==> src/rtl/lfsr_health_monitor.sv <==
// Checks an upstream LFSR for zero lock-up, stuck output and wrong period.
// Latency: results and done pulse appear one cycle after the deciding sample.
// Backpressure: none; samples are taken only when in_valid=1, and start is ignored while busy.
module lfsr_health_monitor #(
  parameter int WIDTH      = 16,
  parameter int MAX_PERIOD = 65535,
  parameter int REP_LIMIT  = 4
) (
  input  logic             clk,
  input  logic             rst,
  input  logic             start,
  input  logic             in_valid,
  input  logic [WIDTH-1:0] state_in,
  output logic             busy,
  output logic             done,
  output logic [16:0]      period,
  output logic             period_ok,
  output logic             zero_fault,
  output logic             stuck_fault,
  output logic             timeout_fault
);

  localparam int REP_W = $clog2(REP_LIMIT + 1);
  localparam logic [REP_W-1:0] REP_MAX    = REP_W'(REP_LIMIT);
  localparam logic [16:0]      MAX_P      = 17'(MAX_PERIOD);
  localparam logic [16:0]      TIMEOUT_AT = 17'(MAX_PERIOD + 1);

  typedef enum logic [2:0] {IDLE, CAPTURE, RUN, DONE, FAULT} state_t;

  state_t             state, state_nx;
  logic [16:0]        count, count_nx, cnt_inc;
  logic [REP_W-1:0]   rep, rep_nx, rep_inc;
  logic [WIDTH-1:0]   ref_val, ref_nx, prev, prev_nx;
  logic [16:0]        period_nx;
  logic               busy_nx, done_nx, period_ok_nx;
  logic               zero_nx, stuck_nx, timeout_nx;

  assign cnt_inc = count + 17'd1;
  assign rep_inc = rep + REP_W'(1);

  // Register FSM state, datapath and all outputs; reset clears everything.
  always_ff @(posedge clk) begin
    if (rst) begin
      state         <= IDLE;
      count         <= '0;
      rep           <= '0;
      ref_val       <= '0;
      prev          <= '0;
      busy          <= 1'b0;
      done          <= 1'b0;
      period        <= '0;
      period_ok     <= 1'b0;
      zero_fault    <= 1'b0;
      stuck_fault   <= 1'b0;
      timeout_fault <= 1'b0;
    end else begin
      state         <= state_nx;
      count         <= count_nx;
      rep           <= rep_nx;
      ref_val       <= ref_nx;
      prev          <= prev_nx;
      busy          <= busy_nx;
      done          <= done_nx;
      period        <= period_nx;
      period_ok     <= period_ok_nx;
      zero_fault    <= zero_nx;
      stuck_fault   <= stuck_nx;
      timeout_fault <= timeout_nx;
    end
  end

  // Next-state and next-output decode; checks in RUN follow zero > repeat > match > timeout.
  always_comb begin
    state_nx     = state;
    count_nx     = count;
    rep_nx       = rep;
    ref_nx       = ref_val;
    prev_nx      = prev;
    period_nx    = period;
    period_ok_nx = period_ok;
    zero_nx      = zero_fault;
    stuck_nx     = stuck_fault;
    timeout_nx   = timeout_fault;
    done_nx      = 1'b0;
    case (state)
      IDLE, DONE, FAULT: begin
        if (start) begin
          state_nx     = CAPTURE;
          period_nx    = '0;
          period_ok_nx = 1'b0;
          zero_nx      = 1'b0;
          stuck_nx     = 1'b0;
          timeout_nx   = 1'b0;
        end
      end
      CAPTURE: begin
        if (in_valid) begin
          if (state_in == '0) begin
            zero_nx  = 1'b1;
            state_nx = FAULT;
            done_nx  = 1'b1;
          end else begin
            ref_nx   = state_in;
            prev_nx  = state_in;
            count_nx = '0;
            rep_nx   = REP_W'(1);
            state_nx = RUN;
          end
        end
      end
      RUN: begin
        if (in_valid) begin
          count_nx = cnt_inc;
          if (state_in == '0) begin
            zero_nx  = 1'b1;
            state_nx = FAULT;
            done_nx  = 1'b1;
          end else if (state_in == prev) begin
            rep_nx = rep_inc;
            if (rep_inc == REP_MAX) begin
              stuck_nx = 1'b1;
              state_nx = FAULT;
              done_nx  = 1'b1;
            end
          end else if (state_in == ref_val) begin
            period_nx    = cnt_inc;
            period_ok_nx = (cnt_inc == MAX_P);
            state_nx     = DONE;
            done_nx      = 1'b1;
          end else if (cnt_inc >= TIMEOUT_AT) begin
            // >= rather than ==: a repeat landing on the boundary sample
            // must not let count slip past the limit and run on to wrap.
            timeout_nx = 1'b1;
            state_nx   = FAULT;
            done_nx    = 1'b1;
          end else begin
            rep_nx  = REP_W'(1);
            prev_nx = state_in;
          end
        end
      end
      default: state_nx = IDLE;
    endcase
    busy_nx = (state_nx == CAPTURE) || (state_nx == RUN);
  end

endmodule

==> config.mk <==
export PLATFORM = asap7
export DESIGN_NAME = lfsr_health_monitor
export DESIGN_NICKNAME = d
export VERILOG_FILES = /design/src/rtl/lfsr_health_monitor.sv
export SDC_FILE = /design/constraint.sdc
export NUM_CORES = 1
export LEC_CHECK = 0
export BUFFER_PORTS_ARGS = -buffer_cell BUFx4_ASAP7_75t_R
export CELL_PAD_IN_SITES_DETAIL_PLACEMENT = 1
export CELL_PAD_IN_SITES_GLOBAL_PLACEMENT = 1
export CORE_MARGIN = 2
export CORE_UTILIZATION = 45
export CORNER = TC
export CTS_BUF_LIST = BUFx16f_ASAP7_75t_R
export CTS_CLUSTER_DIAMETER = 30
export DETAILED_ROUTE_END_ITERATION = 16
export GPL_ROUTABILITY_DRIVEN = 0
export GPL_TIMING_DRIVEN = 0
export PLACE_DENSITY_LB_ADDON = 0.3
export SETUP_SLACK_MARGIN = 30.0
export SYNTH_ARGS = -nofsm -noshare
export SYNTH_HDL_FRONTEND = slang
export SYNTH_SLANG_ARGS = --single-unit
==> constraint.sdc <==
# times in ps, capacitances in fF
create_clock -name clk -period 660 [get_ports clk]
set_input_delay 66 -clock clk [delete_from_list [all_inputs] [get_ports clk]]
set_output_delay 66 -clock clk [all_outputs]
set_load 0.5 [all_outputs]
==> flow_metrics.py, run 1 <==
metrics = {
    "clock_tree": {
        "clock-sinks": 78,
        "postCtsResizedCells": 0,
        "cts_made_buffers": 9,
        "clkTransAtPathRegs_ps": 11,
        "root_buffer": "BUFx16f",
        "cts_max_path_buffers": 2,
        "post-cts-setup-buffer-count": 0,
        "htree_levels": 3,
        "cts_tree": "built",
        "cts_hold_buf": 0,
        "clk_latency_ps": 49,
    },
    "floorplanning": {
        "die_y_um": 15.8,
        "die_width_um": 15.8,
        "coreArea_um2": 136,
        "initial_utilization_pct": 46.1,
        "die_area_um2": 250,
        "io_pins": 43,
        "rows": 43,
    },
    "sta": {
        "fmax_ghz": 2.55,
        "whs_ps": 57.2,
        "setup_tns_ps": 0,
        "finalSetupViolations": 0,
        "rsz0062_at_grt": "no",
        "period_share_pct": 59.4,
        "finalMaxSlewViolations": 0,
        "worst_pin_slew_ps": 86.9,
        "maxSlewHeadroom_pct": 72.8,
        "final_hold_viol_count": 0,
        "period_needed_ps": 392,
        "fin_skew_ps": 4.75,
    },
    "setup_path": {
        "worstPathArrival_ps": 427,
        "crit_path_max_fanout": 10,
        "required_ps": 696,
        "worst_setup_path_end_kind": "flop",
        "critPathLaunchType": "flop",
        "crit_type": "flop to flop",
    },
    "drt": {
        "num_vias": 4346,
        "drt_first_pass_iters": 3,
        "routedWlPerCell_um": 2.26,
        "first_iter_violations": 91,
        "routed_wl_mm": 1.40,
        "drc": 0,
        "ant_nets": 0,
        "viasPerCell": 7.02,
    },
    "layout": {
        "seq_area_um2": 22.7,
        "layout-drive-gt1-share_pct": 42.0,
        "mostFrequentLayoutCells": "DFFHQNx1, NAND2x1, INVx1",
        "nets": 549,
        "diodes": 0,
        "final_common_cell": "DFFHQNx1",
        "multi_input_area_um2": 35.8,
        "syn2layout_area_growth_pct": 16.8,
        "nFillCells": 904,
    },
    "power": {
        "peakVddDrop_mv": 2.14,
        "leakage_nw": 71.5,
        "power_density_nw_per_um2": 5180,
    },
    "yosys": {
        "postSynthCellCount": 477,
        "avgSynthCellArea_um2": 0.132,
        "ys_seq_elements": 78,
        "syn_area_um2": 62.8,
        "synth_fp_nets": 497,
        "post_synth_num_cell_types": 32,
        "synth_top_area_share_pct": 36.2,
        "ys_seq_area_share_pct": 36.2,
        "synth.area.top_cells": "DFFHQNx1, XOR2x2, NAND2x1, OA211x2, OA21x2",
        "ys.warnings.count": 1,
        "yosysTopAreaCell": "DFFHQNx1",
    },
    "global_route": {
        "grt_pass1_wl_mm": 2.20,
        "grt_pass1_vias": 4306,
        "grtUsageTotal_pct": 6.92,
        "grt_max_degree": 14,
        "overflow": 0,
    },
    "place": {
        "dp_hpwl_mm": 1.05,
        "portBuffers": 41,
    },
    "worst_hold_path": {
        "hold_class": "primary input to flop",
    },
    "outcome": {
        "run_status": "completed",
    },
    "job": {
        "maxCapViolations": 0,
    },
}
## state kept, by name (all words and copies together), names as in the netlist
name,flops
period,17
prev,16
stuck_fault,1
ref_val,16
timeout_fault,1
count,17
state,3
zero_fault,1
period_ok,1
busy,1
rep,3
done,1
## power by group
group          internal, W   total, W  switching, W
registers         0.000149   0.000153    0.00000407
logic            0.0000243  0.0000469     0.0000226
clock network     0.000116   0.000180     0.0000635
total             0.000290   0.000380     0.0000901
## through the flow
step,area (µm²),worst slack (ps),std cells,power (W),util [%]
finish,73.3,268,619,0.000380,53.9
global route,73.3,260,619,0.000388,53.9
global placement,69.5,250,604,0.000203,51.1
detailed placement,69.5,249,604,0.000203,51.1
floorplan,62.8,300,477,0.000193,-
CTS,73.3,269,619,0.000381,53.9
## metal layers
| layer | vias up | global-route usage (%) | wire length, µm |
|---|---|---|---|
| M6 | 0 | 0 | 0 |
| M2 | 2402 | 14.6 | 543 |
| M7 | - | 0 | 0 |
| M3 | 161 | 14.7 | 727 |
| M5 | 0 | 1.87 | 41 |
| M1 | 1740 | - | - |
| M4 | 43 | 2.24 | 86 |
## critical path, stage by stage (launching register included)
cell and delay, ps:
DFFHQNx1 69, OR4x1 48, BUFx6f 25, OR3x1 36, BUFx6f 26, OAI21x1 19
AND3x2 38, AO211x2 38, BUFx2 39, OA211x2 35
## worst paths after layout
| path | slack, ps | depth (start not counted) | from | to |
|---|---|---|---|---|
| hold / removal | 57 | 3 | rst | period_ok |
| hold reg to reg | 65 | 1 | rep[1] | rep[1] |
| setup reg to reg | 268 | 9 | count[2] | prev[8] |
| setup / recovery | 268 | 9 | count[2] | prev[8] |
## area by class of cell
class	instances	area share [%]
tap	86	3.42
clock buffer	11	4.81
buffer	28	3.28
multi-input combinational	328	48.8
clock inverter	4	0.418
inverter	43	2.57
timing repair buffer	41	5.71
sequential	78	31.0
## kinds of logic after synthesis
kind of cell           Yosys count  synth area share (%)
flip-flops                      78                  36.2
AO/OA/AOI/OAI                  118                  21.8
buffers and inverters           71                  6.83
XOR/XNOR                        40                  10.2
AND/OR/NAND/NOR                170                  24.9
## cells in the mapped netlist
cell and count:
AND2x2 26, AND3x1 14, AND3x2 1, AND4x1 9
AND5x1 4, AO211x2 1, AO21x1 13, AO221x1 1
AO22x1 2, AO31x2 2, AO32x1 3, AOI211x1 1
AOI21x1 12, AOI221x1 2, AOI22x1 3, BUFx2 23
BUFx6f 5, DFFHQNx1 78, INVx1 43, NAND2x1 48
NAND3x1 3, NOR2x1 31, OA211x2 36, OA21x2 30
OA22x2 1, OAI21x1 11, OR2x2 3, OR3x1 15
OR4x1 13, OR5x1 3, XNOR2x2 5, XOR2x2 35
No activity file was read; power rests on OpenSTA's default activity.
==> inputs of run 2 (changes only) <==
==> constraint.sdc (replaced) <==
# times in ps, capacitances in fF
create_clock -name clk -period 404 [get_ports clk]
set_input_delay 40.4 -clock clk [delete_from_list [all_inputs] [get_ports clk]]
set_output_delay 40.4 -clock clk [all_outputs]
set_load 0.5 [all_outputs]
==> run 2 against run 1 <==
Flip-flop and latch count unchanged. Sequential power rose by 63%. Clock-buffer cell count unchanged. Register-to-register slack lost 230 ps. Largest cell class unchanged. Cell count rose by 2.1%. Via count grew 3.5%.
==> flow_metrics.py, run 2 (synthesized netlist as in run 1, its figures left out) <==
metrics = {
    "worst_hold_path": {
        "min_from": "rst",
        "whs_path_depth": 3,
        "min_to": "period_ok",
        "hold_class": "primary input to flop",
    },
    "floorplanning": {
        "die_y_um": 15.8,
        "rows": 43,
        "initial_utilization_pct": 46.1,
        "die_area_um2": 250,
        "io_pins": 43,
        "die_width_um": 15.8,
        "coreArea_um2": 136,
    },
    "sta": {
        "setup_tns_ps": 0,
        "worst_slack_ps": 37.9,
        "rsz0062_at_grt": "yes",
        "finalMaxSlewViolations": 0,
        "final_hold_viol_count": 0,
        "fin_skew_ps": 5.34,
        "period_needed_ps": 366,
        "period_share_pct": 90.6,
        "fmax_ghz": 2.73,
        "finalSetupViolations": 0,
        "worst_pin_slew_ps": 86.7,
        "maxSlewHeadroom_pct": 72.9,
    },
    "layout": {
        "layout-drive-gt1-share_pct": 43.8,
        "stdcell_count": 632,
        "nets": 562,
        "final_common_cell": "DFFHQNx1",
        "largestRegisters": "count: 17 flops, period: 17 flops",
        "diodes": 0,
        "syn2layout_area_growth_pct": 19.0,
        "mostFrequentLayoutCells": "DFFHQNx1, NAND2x1, INVx1",
        "final_cell_area_um2": 74.7,
    },
    "clock_tree": {
        "cts_tree": "built",
        "clk_latency_ps": 50,
        "clock-sinks": 78,
        "cts_made_buffers": 9,
        "cts_max_path_buffers": 2,
        "htree_levels": 3,
        "clkTransAtPathRegs_ps": 11,
        "root_buffer": "BUFx16f",
        "cts_hold_buf": 0,
    },
    "power": {
        "power_density_nw_per_um2": 8330,
        "peakVddDrop_mv": 3.52,
        "leakage_nw": 74.6,
    },
    "setup_path": {
        "critPathSlowestCell": "DFFHQNx1",
        "worst_setup_path_end_kind": "flop",
        "critPathLaunchType": "flop",
        "worstPathArrival_ps": 402,
        "required_ps": 440,
        "rrSetupSlack_ps": 38,
        "cpMostUsedCell": "OR4x1",
        "r2r_cells": 8,
        "crit_type": "flop to flop",
        "r2r-end": "prev[8]",
        "slowest_delay_ps": 63,
        "crit_path_cell_trace": "OR4x1 -> OR4x1 -> OR3x1 -> AND3x4 -> AO211x2 -> BUFx6f -> NAND2x1 -> OA211x2",
        "crit-reg2reg-launch": "count[10]",
        "crit_path_max_fanout": 7,
    },
    "global_route": {
        "grt_pass1_wl_mm": 2.24,
        "overflow": 0,
        "grtUsageTotal_pct": 7.08,
        "grt_pass1_vias": 4356,
        "grt_max_degree": 14,
    },
    "drt": {
        "num_vias": 4500,
        "wl_m4_um": 89,
        "drt_first_pass_iters": 3,
        "wl_m2_um": 560,
        "routedWlPerCell_um": 2.28,
        "viasPerCell": 7.12,
        "routed_wl_mm": 1.44,
        "first_iter_violations": 79,
        "route.m3.wl_um": 752,
        "ant_nets": 0,
        "drc": 0,
    },
    "job": {
        "maxCapViolations": 0,
    },
    "place": {
        "place_ws_ps": 13.0,
        "dp_hpwl_mm": 1.05,
        "place_inst": 604,
        "portBuffers": 41,
        "placed_cell_area_um2": 69.5,
    },
    "outcome": {
        "run_status": "completed",
    },
}
==> run 2: cell types whose count changed in the layout (fill, tap and decap cells not counted) <==
cell,change
BUFx6f,+1
NAND2x2,+1
AND3x1,-1
BUFx2,-1
BUFx4f,+1
AND3x4,+1
NAND2x1,-1
BUFx3,+12
==> run 2: final cells by class <==
| class | count | area, µm² |
|---|---|---|
| fill | 912 | 61.3 |
| clock buffer | 11 | 3.53 |
| inverter | 43 | 1.88 |
| clock inverter | 4 | 0.306 |
| tap | 86 | 2.51 |
| multi-input combinational | 328 | 35.9 |
| buffer | 28 | 2.46 |
| timing repair buffer | 54 | 5.37 |
| sequential | 78 | 22.7 |
==> run 2: per-layer routing <==
metal | track usage, % | part of all wire [%] | up-vias
M1 | - | - | 1766
M2 | 15.0 | 39 | 2523
M3 | 15.1 | 52 | 171
M4 | 2.24 | 6.2 | 40
M5 | 1.87 | 2.8 | 0
M6 | 0 | 0 | 0
M7 | 0 | 0 | -
==> run 2: how the worst max path moves through the flow <==
stage	start	to	slack (ps)	depth (start not counted)
floorplan	count[1]	prev[0]	44	10
global placement	count[2]	prev[7]	16	9
detailed placement	count[2]	prev[8]	13	9
CTS	count[1]	prev[8]	32	11
global route	count[1]	prev[6]	30	11
finish	count[10]	prev[8]	38	8
==> run 2: timing repair <==
item / CTS / global route
hold endpoints to repair: 0 / 0
gates resized for setup: 7 / 2
setup buffers: 4 / 7
gates cloned: 2 / 0
pin swaps: 1 / 2
endpoints found under the setup margin: 15 / 20
==> run 2: worst max-delay path, delay by kind of cell (launching register included) <==
kind,cells,cell delay [ps]
buffers and inverters,1,28
AND/OR/NAND/NOR,5,194
flip-flops,1,63
AO/OA/AOI/OAI,2,66
==> run 2: power by group <==
group	switching, W	internal [W]	leakage, nW
logic	0.0000376	0.0000408	51.4
clock network	0.000104	0.000190	5.96
registers	0.00000666	0.000243	17.2
==> run 2: through the flow <==
step,power [W],util (%),hold WS [ps]
floorplan,0.000315,-,59.8
global placement,0.000331,51.1,62.4
detailed placement,0.000332,51.1,65.4
CTS,0.000624,54.4,30.4
global route,0.000635,54.9,32.2
finish,0.000622,54.9,32.9
==> inputs of run 3 (changes only) <==
--- a/config.mk
+++ b/config.mk
@@ -9,7 +9,7 @@
 export CELL_PAD_IN_SITES_DETAIL_PLACEMENT = 1
 export CELL_PAD_IN_SITES_GLOBAL_PLACEMENT = 1
 export CORE_MARGIN = 2
-export CORE_UTILIZATION = 45
+export CORE_UTILIZATION = 40
 export CORNER = TC
 export CTS_BUF_LIST = BUFx16f_ASAP7_75t_R
 export CTS_CLUSTER_DIAMETER = 30
==> run 3 against run 2 <==
Hold slack worse by 1.9 ps. Combinational power hardly changed. Critical path depth stayed put. Maximum frequency hardly changed. Non-clock buffer count is 2 lower. Critical endpoint is now prev[5].
==> flow_metrics.py, run 3 (synthesized netlist as in run 1, its figures left out) <==
metrics = {
    "sta": {
        "fin_skew_ps": 4.01,
        "setup_tns_ps": 0,
        "whs_ps": 31.0,
        "worst_slack_ps": 37.7,
        "rsz0062_at_grt": "no",
        "period_needed_ps": 366,
        "fmax_ghz": 2.73,
        "finalSetupViolations": 0,
        "finalMaxSlewViolations": 0,
        "period_share_pct": 90.7,
        "worst_pin_slew_ps": 80.8,
        "final_hold_viol_count": 0,
        "maxSlewHeadroom_pct": 74.8,
    },
    "clock_tree": {
        "cts_max_path_buffers": 2,
        "clock-sinks": 78,
        "cts_made_buffers": 9,
        "cts_tree": "built",
        "root_buffer": "BUFx16f",
        "htree_levels": 3,
        "clk_latency_ps": 49,
        "clkTransAtPathRegs_ps": 12,
    },
    "power": {
        "peakVddDrop_mv": 3.20,
        "power_density_nw_per_um2": 8340,
        "leakage_nw": 74.2,
        "total_power_w": 0.000623,
    },
    "global_route": {
        "grt_max_degree": 14,
        "grt_pass1_vias": 4331,
        "grt_pass1_wl_mm": 2.25,
        "grtUsageTotal_pct": 6.58,
        "overflow": 0,
    },
    "worst_hold_path": {
        "hold_class": "primary input to flop",
        "min_from": "rst",
    },
    "setup_path": {
        "crit-reg2reg-launch": "count[11]",
        "critPathTopFamily": "simple AND/OR/NAND/NOR gates",
        "required_ps": 439,
        "cp.buffers_inverters": 1,
        "crit_path_max_fanout": 7,
        "critPathSlowestCell": "DFFHQNx1",
        "r2r-end": "prev[5]",
        "rrSetupSlack_ps": 38,
        "crit_path_end": "prev[5]",
        "cpMostUsedCell": "OR4x1",
        "worstPathArrival_ps": 401,
        "r2r_cells": 8,
        "path_depth": 8,
        "slowest_delay_ps": 63,
        "crit_type": "flop to flop",
        "critPathLaunchType": "flop",
        "critical_path.startpoint": "count[11]",
        "worst_setup_path_end_kind": "flop",
        "crit_path_cell_trace": "OR4x1 -> OR4x1 -> OR3x1 -> AND3x4 -> AO211x2 -> BUFx6f -> NAND2x1 -> OA211x2",
    },
    "place": {
        "place_inst": 608,
        "dp_hpwl_mm": 1.06,
        "place_ws_ps": 16.1,
        "portBuffers": 41,
    },
    "drt": {
        "highest_layer": "M5",
        "wl_m2_um": 582,
        "drc": 0,
        "routed_wl_mm": 1.44,
        "viasPerCell": 7.14,
        "drt_first_pass_iters": 4,
        "first_iter_violations": 72,
        "routedWlPerCell_um": 2.27,
        "ant_nets": 0,
        "route.m3.wl_um": 725,
        "wl_m4_um": 95,
        "num_vias": 4527,
    },
    "layout": {
        "nets": 560,
        "diodes": 0,
        "final_common_cell": "DFFHQNx1",
        "layout-drive-gt1-share_pct": 43.4,
        "syn2layout_area_growth_pct": 18.9,
        "largestRegisters": "count: 17 flops, period: 17 flops",
        "mostFrequentLayoutCells": "DFFHQNx1, NAND2x1, INVx1",
        "stdcell_count": 634,
        "nFillCells": 994,
    },
    "floorplanning": {
        "die_area_um2": 273,
        "coreArea_um2": 152,
        "die_y_um": 16.5,
        "io_pins": 43,
        "initial_utilization_pct": 41.4,
        "die_width_um": 16.5,
        "rows": 45,
    },
    "outcome": {
        "run_status": "completed",
    },
    "job": {
        "maxCapViolations": 0,
    },
}
[run 3: routing by layer]
metal,GRT usage (%),up-vias
M1,-,1762
M2,14.1,2542
M3,13.7,183
M4,2.13,40
M5,1.87,0
M6,0,0
M7,0,-
[run 3: timing repair]
action	4_1_cts	5_1_grt
hold buffers	0	0
pin swaps	0	5
endpoints found under the setup margin	20	24
gates resized for setup	6	3
setup buffers	3	6
gates cloned	2	0
[run 3: how the worst min path moves through the flow]
stage,depth (start not counted),to
3_3_place_gp,1,rep[1]
3_5_place_dp,1,rep[2]
6_report,3,period_ok
5_1_grt,3,period_ok
2_1_floorplan,1,ref_val[0]
4_1_cts,3,period_ok
[run 3: power by group]
group	internal (W)	switching [W]
logic	0.0000409	0.0000375
registers	0.000243	0.00000665
clock network	0.000190	0.000104
total	0.000474	0.000148
[run 3: final cells by class]
cell class                      count  area, µm²  share of cell area (%)
Buffer                             28       2.46                    3.30
Clock buffer                       11       3.53                    4.73
Clock inverter                      4      0.306                   0.410
Inverter                           43       1.88                    2.52
Multi-Input combinational cell    328       35.9                    48.1
Sequential cell                    78       22.7                    30.5
Tap cell                           90       2.62                    3.52
Timing Repair Buffer               52       5.21                    6.98
[run 3: worst min-delay path, stage by stage]
cell and delay, ps:
BUFx2 22, OR3x1 21, OAI21x1 7
[run 3: metrics by stage]
stage / instance area [µm²] / util [%]
6_report: 74.6 / 49.2
4_1_cts: 74.0 / 48.9
3_5_place_dp: 69.6 / 45.9
5_1_grt: 74.6 / 49.2
3_3_place_gp: 69.6 / 45.9
2_1_floorplan: 62.8 / -
